### src/rtl/wb_store_ctrl.sv
// Write-back sequencer: counts stage-1 rows or PE_ELEMENTS stage-2 scalars and
// issues one registered store per completed row, stalling the PE pipe and yielding the DMEM port.
module wb_store_ctrl #(
    parameter int  PE_ELEMENTS     = 4,
    parameter int  DMEM_DEPTH      = 1024,
    parameter int  ROW_CNT_W       = 16,
    localparam int DRAM_ADDR_WIDTH = $clog2(DMEM_DEPTH / PE_ELEMENTS),
    localparam int ELEM_W          = $clog2(PE_ELEMENTS + 1)
) (
    input  logic                       clk,
    input  logic                       rstn,
    input  logic                       start,
    input  logic                       mode,
    input  logic [DRAM_ADDR_WIDTH-1:0] base_addr,
    input  logic [ROW_CNT_W-1:0]       num_rows,
    input  logic                       result_stage_1_valid,
    input  logic                       result_stage_2_valid,
    input  logic                       ld_req,
    output logic                       ld_gnt,
    output logic                       store_result,
    output logic [DRAM_ADDR_WIDTH-1:0] write_addr,
    output logic                       pipe_stall,
    output logic                       busy,
    output logic                       done,
    output logic                       err
);

    typedef enum logic [1:0] {IDLE, COLLECT, STORE, FIN} state_t;

    localparam logic             MODE_RED  = 1'b1;
    localparam logic [ELEM_W-1:0] ELEM_LAST = ELEM_W'(PE_ELEMENTS - 1);

    state_t                     state, state_nx;
    logic                       mode_q;
    logic [DRAM_ADDR_WIDTH-1:0] base_q;
    logic [ROW_CNT_W-1:0]       rows_q;
    logic [ROW_CNT_W-1:0]       row_cnt;
    logic [ELEM_W-1:0]          elem_cnt;

    logic take;      // start accepted this cycle
    logic elem_inc;  // stage-2 scalar counted this cycle
    logic err_cond;
    logic v1, v2, any_v, both_v;

    assign v1     = result_stage_1_valid;
    assign v2     = result_stage_2_valid;
    assign any_v  = v1 | v2;
    assign both_v = v1 & v2;

    // Store always owns the port; loads only lose the single store cycle.
    assign ld_gnt = ld_req & ~store_result;

    always_comb begin
        state_nx = state;
        take     = 1'b0;
        elem_inc = 1'b0;
        err_cond = 1'b0;
        case (state)
            IDLE: begin
                err_cond = any_v;
                if (start) begin
                    take     = 1'b1;
                    state_nx = (num_rows == '0) ? FIN : COLLECT;
                end
            end
            COLLECT: begin
                if (both_v) begin
                    err_cond = 1'b1;
                end else if (mode_q == MODE_RED) begin
                    if (v1) begin
                        err_cond = 1'b1;
                    end else if (v2) begin
                        elem_inc = 1'b1;
                        if (elem_cnt == ELEM_LAST) state_nx = STORE;
                    end
                end else begin
                    if (v2)      err_cond = 1'b1;
                    else if (v1) state_nx = STORE;
                end
            end
            STORE: begin
                // Anything arriving now is dropped by mem_stage.
                err_cond = any_v;
                state_nx = ((row_cnt + ROW_CNT_W'(1)) == rows_q) ? FIN : COLLECT;
            end
            FIN: begin
                err_cond = any_v;
                state_nx = IDLE;
            end
            default: state_nx = IDLE;
        endcase
    end

    always_ff @(posedge clk) begin
        if (!rstn) begin
            state        <= IDLE;
            mode_q       <= 1'b0;
            base_q       <= '0;
            rows_q       <= '0;
            row_cnt      <= '0;
            elem_cnt     <= '0;
            write_addr   <= '0;
            store_result <= 1'b0;
            pipe_stall   <= 1'b0;
            busy         <= 1'b0;
            done         <= 1'b0;
            err          <= 1'b0;
        end else begin
            state <= state_nx;
            if (take) begin
                mode_q   <= mode;
                base_q   <= base_addr;
                rows_q   <= num_rows;
                row_cnt  <= '0;
                elem_cnt <= '0;
            end
            if (elem_inc)
                elem_cnt <= (elem_cnt == ELEM_LAST) ? '0 : elem_cnt + ELEM_W'(1);
            // Address wraps naturally in DRAM_ADDR_WIDTH bits.
            if (state == COLLECT && state_nx == STORE)
                write_addr <= base_q + DRAM_ADDR_WIDTH'(row_cnt);
            if (state == STORE)
                row_cnt <= row_cnt + ROW_CNT_W'(1);
            err          <= (take ? 1'b0 : err) | err_cond;
            store_result <= (state_nx == STORE);
            pipe_stall   <= (state_nx == STORE);
            busy         <= (state_nx != IDLE);
            done         <= (state_nx == FIN);
        end
    end

endmodule

### config.mk
export PLATFORM = asap7
export DESIGN_NAME = wb_store_ctrl
export DESIGN_NICKNAME = d
export VERILOG_FILES = /design/src/rtl/wb_store_ctrl.sv
export SDC_FILE = /design/constraint.sdc
export NUM_CORES = 1
export LEC_CHECK = 0
export ABC_AREA = 1
export BUFFER_PORTS_ARGS = -buffer_cell BUFx2_ASAP7_75t_R
export CAP_MARGIN = 10
export CORE_MARGIN = 1.5
export CORE_UTILIZATION = 50
export CORNER = BC
export DETAILED_ROUTE_END_ITERATION = 6
export PLACE_DENSITY = 0.72
export SYNTH_ARGS = -nofsm -noshare
export SYNTH_HDL_FRONTEND = slang
export SYNTH_SLANG_ARGS = --single-unit
### constraint.sdc
# times in ps, capacitances in fF
create_clock -name clk -period 620 [get_ports clk]
set_input_delay 0 -clock clk [delete_from_list [all_inputs] [get_ports clk]]
set_output_delay 0 -clock clk [all_outputs]
set_load 1 [all_outputs]
==> results_dict.tcl, run 1 <==
set metrics [dict create \
    ys_warn_count 1 \
    drc_errors 0 \
    cp_slowest_cell "DFFHQNx1" \
    clk_pin_slew_ps 24 \
    cp.required_ps 654 \
    ys.flop_type "DFFHQNx1" \
    grt-ovfl-total 0 \
    startpoint "state[0]$_SDFF_PN0_" \
    maxCapViolCount 0 \
    start_util_pct 52.2 \
    ant_nets 0 \
    nets 536 \
    fmax_ghz 3.11 \
    dp_cells 480 \
    place_congestion 0.529 \
    critical_path_class "flop to flop" \
    syn_inst 382 \
    critical_path.endpoint "done$_SDFF_PN0_" \
    hp-class "primary input to flop" \
    worstReg2RegEnd "done$_SDFF_PN0_" \
    synth_most_common_cell "INVx1" \
    cts_resized 0 \
    cts_buffers 9 \
    grt_pass1_wl_um 1530 \
    rsz0062_at_grt "false" \
    finalSetupViolCount 0 \
    antenna_cells 0 \
    yosysUniqueCellTypes 30 \
    core-area_um2 92.4 \
    path_depth 7 \
    finalCritPeriodShare_pct 51.9 \
    wl_um 938 \
    area_growth_pct 22.9 \
    startpoint_type "flop" \
    hpwl_um 652 \
    rows 35 \
    cts_hold_buffers 80 \
    synthTopCellsByCount "63 x INVx1, 58 x DFFHQNx1, 42 x OA21x2" \
    ir_drop_mv 1.69 \
    clk_latency_ps 46 \
    track_usage_pct 7.13 \
    synth_top_cell_area_share_pct 35.1 \
    crit_family "simple AND/OR/NAND/NOR gates" \
    netlist_area_um2 48.2 \
    timing.rr.start "state[0]$_SDFF_PN0_" \
    cts_root_buf "BUFx2" \
    synth_area_leaders "DFFHQNx1 35%, OA21x2 8.9%, XOR2x2 7.0%, NAND2x1 6.4%, INVx1 5.7%" \
    drive_above_1_share_pct 49.4 \
    first_pass_iters 4 \
    slowest_delay_ps 67 \
    clock_skew_ps 4.03 \
    die_y_um 12.8 \
    hold_viol 0 \
    io_pins 45 \
    fin_setup_tns_ps 0 \
    instances_no_fill 576 \
    worst_slew_pin_slew_ps 132 \
    vias 3529 \
    whs_path_depth 5 \
    wire_per_inst_um 1.63 \
    crit_chain "AND3x1 -> INVx1 -> BUFx3 -> OR5x1 -> OAI21x1 -> AOI21x1 -> NOR3x1" \
    synth-seq-area-share_pct 35.1 \
    reg2reg_depth 7 \
    outcome "complete, no violations" \
    grt_pass1_vias 3389 \
    ys_seq_elements 58 \
    grt_max_degree 51 \
    end_kind "flop" \
    relSlewSlack_pct 58.9 \
    period_minus_slack_ps 322 \
    reg2reg_setup_slack_ps 298 \
    postSynthAreaPerCell_um2 0.126 \
    cts_max_path_buffers 2 \
    htreeDepth 3 \
    cts_sinks 58 \
    yosys.area.top_type "DFFHQNx1" \
    cts_tree "done" \
    cp_num_buf_inv 2 \
    maxSlewViolCount 0 \
    cts_setup_buffers 0 \
    synth_nets 416 \
    path_max_fanout 29 \
    io_buffers 44 \
    die_w_um 12.8 \
    power.density_mw_per_mm2 5300 \
    viasPerCell 6.13 \
    leakage_nw 36.9 \
    initialDrtViolationCount 49 \
    ys_async_sr_fraction_pct 0 \
    die-area_um2 164 \
    cp.arrival_ps 356 \
]
==> state kept, by name, summed over array words and instances, names as in the netlist <==
| register | cells |
|---|---|
| base_q | 8 |
| busy | 1 |
| done | 1 |
| elem_cnt | 3 |
| err | 1 |
| mode_q | 1 |
| pipe_stall | 1 |
| row_cnt | 16 |
| rows_q | 16 |
| state | 2 |
| write_addr | 8 |
==> metrics by stage <==
| stage | util, % | setup WS (ps) | area (um2) | total power (W) | hold slack, ps |
|---|---|---|---|---|---|
| 2_1_floorplan | - | 362 | 48.2 | 0.000207 | 3.10 |
| 3_3_place_gp | 56.4 | 313 | 52.1 | 0.000217 | 17.3 |
| 3_5_place_dp | 56.4 | 307 | 52.1 | 0.000217 | 17.7 |
| 4_1_cts | 64.0 | 302 | 59.2 | 0.000313 | 0.872 |
| 5_1_grt | 64.1 | 289 | 59.2 | 0.000322 | 1.01 |
| 6_report | 64.1 | 298 | 59.2 | 0.000314 | 2.99 |
==> power breakdown <==
part	internal (W)	switching, W
clock network	0.0000309	0.0000573
registers	0.000151	0.00000618
logic	0.0000392	0.0000298
==> logic make-up after synthesis <==
family | Yosys count | synth area share [%]
AND/OR/NAND/NOR | 113 | 23.1
AO/OA/AOI/OAI | 101 | 22.8
buffers and inverters | 80 | 8.65
flip-flops | 58 | 35.1
adder cells (fa/ha/maj) | 3 | 1.27
XOR/XNOR | 27 | 9.08
==> area by class of cell <==
cell class	instances	area, um2
Inverter	63	2.76
Multi-Input combinational cell	244	27.1
Clock buffer	11	0.889
Clock inverter	4	0.321
Tap cell	70	2.04
Timing Repair Buffer	126	9.20
Sequential cell	58	16.9
Fill cell	455	33.1
==> tightest hold or removal path, cell delays in order <==
cell and delay (ps):
BUFx2 10, BUFx2 12, BUFx2 12, OA21x2 16, BUFx2 12
==> layout by cell type, fill, tap and decap left out <==
cell type and instances:
AOI21x1 10, OR4x1 2, BUFx2 134, XNOR2x2 3
NOR2x2 3, AO32x1 16, AO221x1 1, DFFHQNx1 58
NOR3x2 1, BUFx4f 2, FAx1 3, NAND2x1 35
OAI21x1 8, OAI22x1 1, INVx5 1, AND3x1 3
INVx1 63, NAND2x2 1, BUFx3 1, INVx3 3
AND2x2 24, OA21x2 42, XOR2x1 3, OA211x2 13
NAND3x1 7, NOR3x1 3, OR5x1 2, AO21x1 9
XOR2x2 21, NOR2x1 31, AO22x1 1, OR2x2 1
==> how the worst min path moves through the flow <==
| stage | from | to | slack [ps] |
|---|---|---|---|
| floorplan | rstn | pipe_stall$_SDFF_PN0_ | 3 |
| detailed placement | base_addr[2] | base_q[2]$_SDFFE_PN0P_ | 18 |
| CTS | base_addr[1] | base_q[1]$_SDFFE_PN0P_ | 0.9 |
| global route | base_addr[2] | base_q[2]$_SDFFE_PN0P_ | 1 |
| global placement | base_addr[1] | base_q[1]$_SDFFE_PN0P_ | 17 |
| finish | num_rows[13] | rows_q[13]$_SDFFE_PN0P_ | 3 |
==> per-layer routing <==
| layer | part of all wire (%) | wire length (um) | GRT usage, % | vias up |
|---|---|---|---|---|
| M7 | 0 | 0 | 0 | - |
| M6 | 0 | 0 | 0 | 0 |
| M5 | 2.6 | 24 | 2.16 | 0 |
| M4 | 7.7 | 72 | 2.25 | 27 |
| M3 | 49 | 462 | 14.4 | 137 |
| M2 | 40 | 379 | 15.8 | 1895 |
| M1 | - | - | - | 1470 |
No activity file was read; power rests on OpenSTA's default activity.
==> run 2: changes to the inputs <==
Clock period 620 ps to 308 ps, I/O delays scaled along.
==> results_dict.tcl, run 2 (synthesis gave the netlist of run 1 again) <==
set metrics [dict create \
    outcome "complete, no violations" \
    finalCritPeriodShare_pct 86.1 \
    dp_cells 485 \
    io_buffers 44 \
    fin_setup_tns_ps 0 \
    grt-ovfl-total 0 \
    grt_busiest_layer "M2" \
    cts_root_buf "BUFx2" \
    hold_viol 0 \
    grt_pass1_vias 3594 \
    grt_max_degree 42 \
    die_w_um 12.8 \
    ant_nets 0 \
    nets 548 \
    area_growth_pct 27.5 \
    first_pass_iters 4 \
    die_y_um 12.8 \
    cts_resized 0 \
    end_kind "flop" \
    maxCapViolCount 0 \
    cts_sinks 58 \
    startpoint_type "flop" \
    wire_per_inst_um 1.57 \
    grtUsagem2_pct 15.7 \
    mostFrequentLayoutCell "BUFx2" \
    use_m3_pct 14.1 \
    holdWs_ps 2.37 \
    hpwl_um 647 \
    hp-class "primary input to flop" \
    leakage_nw 39.2 \
    largest_registers "row_cnt (16), rows_q (16)" \
    clk_pin_slew_ps 26 \
    dpl-instance-area_um2 52.5 \
    fmax_ghz 3.77 \
    cts_buffers 9 \
    cts_tree "done" \
    cts_max_path_buffers 2 \
    start_util_pct 52.2 \
    finalPower_w 0.000779 \
    period_minus_slack_ps 265 \
    track_usage_pct 7.12 \
    power.density_mw_per_mm2 12700 \
    finalSetupViolCount 0 \
    drive_above_1_share_pct 50.7 \
    place_congestion 0.543 \
    antenna_cells 0 \
    ir_drop_mv 4.80 \
    viasPerCell 6.09 \
    worst_slew_pin_slew_ps 83.9 \
    drc_errors 0 \
    grt_pass1_wl_um 1560 \
    rsz0062_at_grt "false" \
    clock_skew_ps 3.99 \
    die-area_um2 164 \
    wl_um 922 \
    rows 35 \
    clk_latency_ps 46 \
    vias 3586 \
    final_cell_mix "141 x BUFx2, 63 x INVx1, 58 x DFFHQNx1" \
    final_area_um2 61.5 \
    relSlewSlack_pct 73.8 \
    cp.arrival_ps 303 \
    maxSlewViolCount 0 \
    path_max_fanout 4 \
    io_pins 45 \
    grt_use_m4_pct 2.30 \
    instances_no_fill 589 \
    critical_path_class "flop to flop" \
    cp.required_ps 346 \
    initialDrtViolationCount 92 \
    core-area_um2 92.4 \
    htreeDepth 3 \
]
-- run 2: worst max-delay path, stage by stage, from the launching register on --
cell      delay (ps)
DFFHQNx1          56
INVx1             19
FAx1              20
INVx1             12
FAx1              17
INVx1             16
AO21x1            17
OA211x2           25
NOR2x1            11
NOR2x1            10
OAI22x1           10
XOR2x2            26
OA21x2            15
-- run 2: final cells by class --
class	count	area (um2)
fill	466	30.9
multi-input combinational	244	27.1
sequential	58	16.9
timing repair buffer	138	10.1
inverter	63	2.76
clock buffer	14	2.32
tap	70	2.04
clock inverter	2	0.175
-- run 2: repair_timing --
action	CTS	global route
hold endpoints to repair	37	4
setup endpoints to repair	0	0
hold buffers	84	4
setup buffers	0	0
-- run 2: report_power, final --
group | switching (W) | leakage (nW) | total, W | internal, W
clock network | 0.000121 | 2.21 | 0.000322 | 0.000202
registers | 0.0000121 | 9.44 | 0.000315 | 0.000303
logic | 0.0000606 | 27.6 | 0.000141 | 0.0000806
total | 0.000193 | 39.2 | 0.000779 | 0.000585
-- run 2: path summary, 6_finish.rpt --
path                            slack [ps]  depth (start not counted)                       start                          to
worst max register to register          43                         12     row_cnt[1]$_SDFFE_PN0P_  write_addr[7]$_SDFFE_PN0P_
worst min-delay path                     2                          5                num_rows[15]     rows_q[15]$_SDFFE_PN0P_
worst min register to register          37                          1  write_addr[1]$_SDFFE_PN0P_  write_addr[1]$_SDFFE_PN0P_
worst max-delay path                    43                         12     row_cnt[1]$_SDFFE_PN0P_  write_addr[7]$_SDFFE_PN0P_
-- run 2: stage by stage --
stage               utilization, %  setup WS [ps]
finish                        66.5           42.7
floorplan                        -           50.2
global placement              56.9           45.1
CTS                           66.2           43.4
detailed placement            56.9           43.3
global route                  66.5           34.0
-- run 2: layer usage --
metal,wire (um),vias up
M3,437,159
M6,0,0
M4,80,30
M5,24,0
M1,-,1495
M7,0,-
M2,380,1902
==> run 3: changes to the inputs <==
Settings changed: CELL_PAD_IN_SITES_DETAIL_PLACEMENT set to 1, CELL_PAD_IN_SITES_GLOBAL_PLACEMENT set to 2, CORE_UTILIZATION 50 to 38, PLACE_DENSITY 0.72 to not set, PLACE_DENSITY_LB_ADDON set to 0.1.
==> results_dict.tcl, run 3 (synthesis gave the netlist of run 1 again) <==
set metrics [dict create \
    wl_um 1050 \
    startpoint_type "flop" \
    dpl-instance-area_um2 53.2 \
    hp-class "primary input to flop" \
    start_util_pct 38.8 \
    finalSetupViolCount 0 \
    nets 547 \
    clock_skew_ps 2.60 \
    clk_pin_slew_ps 16 \
    cts_root_buf "BUFx4" \
    vias 3594 \
    final_cell_mix "129 x BUFx2, 63 x INVx1, 58 x DFFHQNx1" \
    grt-ovfl-total 0 \
    worst_slew_pin_slew_ps 83.4 \
    viasPerCell 5.99 \
    grt_pass1_wl_um 1700 \
    track_usage_pct 6.50 \
    startpoint "row_cnt[0]$_SDFFE_PN0P_" \
    cts_sinks 58 \
    cp.arrival_ps 306 \
    outcome "complete, no violations" \
    clk_latency_ps 46 \
    die_w_um 14.3 \
    first_pass_iters 4 \
    area_growth_pct 26.6 \
    final_core_util_pct 49.1 \
    instances_no_fill 600 \
    drc_errors 0 \
    period_minus_slack_ps 268 \
    relSlewSlack_pct 73.9 \
    grt_pass1_vias 3526 \
    fmax_ghz 3.73 \
    ir_drop_mv 4.79 \
    cts_setup_buffers 0 \
    cts_max_path_buffers 2 \
    mostFrequentLayoutCell "BUFx2" \
    core-area_um2 124 \
    final.fill_count 897 \
    leakage_nw 38.4 \
    cts_buffers 9 \
    critical_path_class "flop to flop" \
    largest_registers "row_cnt (16), rows_q (16)" \
    die-area_um2 203 \
    maxSlewViolCount 0 \
    maxCapViolCount 0 \
    finalCritPeriodShare_pct 87.0 \
    wire_per_inst_um 1.75 \
    hpwl_um 751 \
    ant_nets 0 \
    place_congestion 0.522 \
    die_y_um 14.3 \
    path_max_fanout 6 \
    rows 41 \
    fin_setup_tns_ps 0 \
    cp.required_ps 347 \
    grt_max_degree 41 \
    end_kind "flop" \
    dp_cells 500 \
    initialDrtViolationCount 23 \
    final_area_um2 61.0 \
    hold_start "result_stage_1_valid" \
    holdWs_ps 2.02 \
    hold_viol 0 \
    drive_above_1_share_pct 50.6 \
    rsz0062_at_grt "false" \
    htreeDepth 3 \
    io_pins 45 \
    power.density_mw_per_mm2 11300 \
    cts_tree "done" \
    io_buffers 44 \
    antenna_cells 0 \
    timing.rr.start "row_cnt[0]$_SDFFE_PN0P_" \
]
## run 3: worst max-delay path, cell delays in order, from the launching register on
cell and delay [ps]:
DFFHQNx1 60, NOR2x1 20, FAx1 19, INVx1 12
FAx1 17, INVx1 16, AO21x1 17, OA211x2 25
NOR2x1 11, NOR2x1 11, OAI22x1 10, XOR2x2 26
OA21x2 15
## run 3: final cells by class
cell class / instances / area (um2) / share of cell area (%)
clock buffer: 13 / 1.46 / 2.39
clock inverter: 3 / 0.248 / 0.406
inverter: 63 / 2.76 / 4.52
timing repair buffer: 137 / 10.1 / 16.6
multi-input combinational: 244 / 27.1 / 44.4
tap: 82 / 2.39 / 3.92
sequential: 58 / 16.9 / 27.7
## run 3: repair_timing
| action | CTS | global route |
|---|---|---|
| hold endpoints to repair | 37 | 2 |
| gates resized for setup | 0 | 0 |
| hold buffers | 82 | 2 |
## run 3: path summary, 6_finish.rpt
kind | endpoint | slack [ps] | cells past startpoint
worst min register to register | write_addr[1]$_SDFFE_PN0P_ | 37 | 1
worst max-delay path | write_addr[7]$_SDFFE_PN0P_ | 40 | 12
worst min-delay path | pipe_stall$_SDFF_PN0_ | 2 | 4
worst max register to register | write_addr[7]$_SDFFE_PN0P_ | 40 | 12
## run 3: through the flow
step	setup slack, ps	total power, W
global route	29.5	0.000713
finish	40.2	0.000691
global placement	39.8	0.000441
detailed placement	36.4	0.000442
CTS	39.2	0.000695
floorplan	50.2	0.000418
## run 3: where the power goes
part	internal (W)	switching, W
Clock	0.000117	0.000114
Combinational	0.0000812	0.0000631
Sequential	0.000305	0.0000109
## run 3: routing by layer
layer	GRT usage [%]	up-vias	wire length, um
M7	0	-	0
M6	0	0	0
M5	2.62	0	31
M4	2.24	31	53
M3	12.1	107	488
M2	14.9	1964	474
M1	-	1492	-
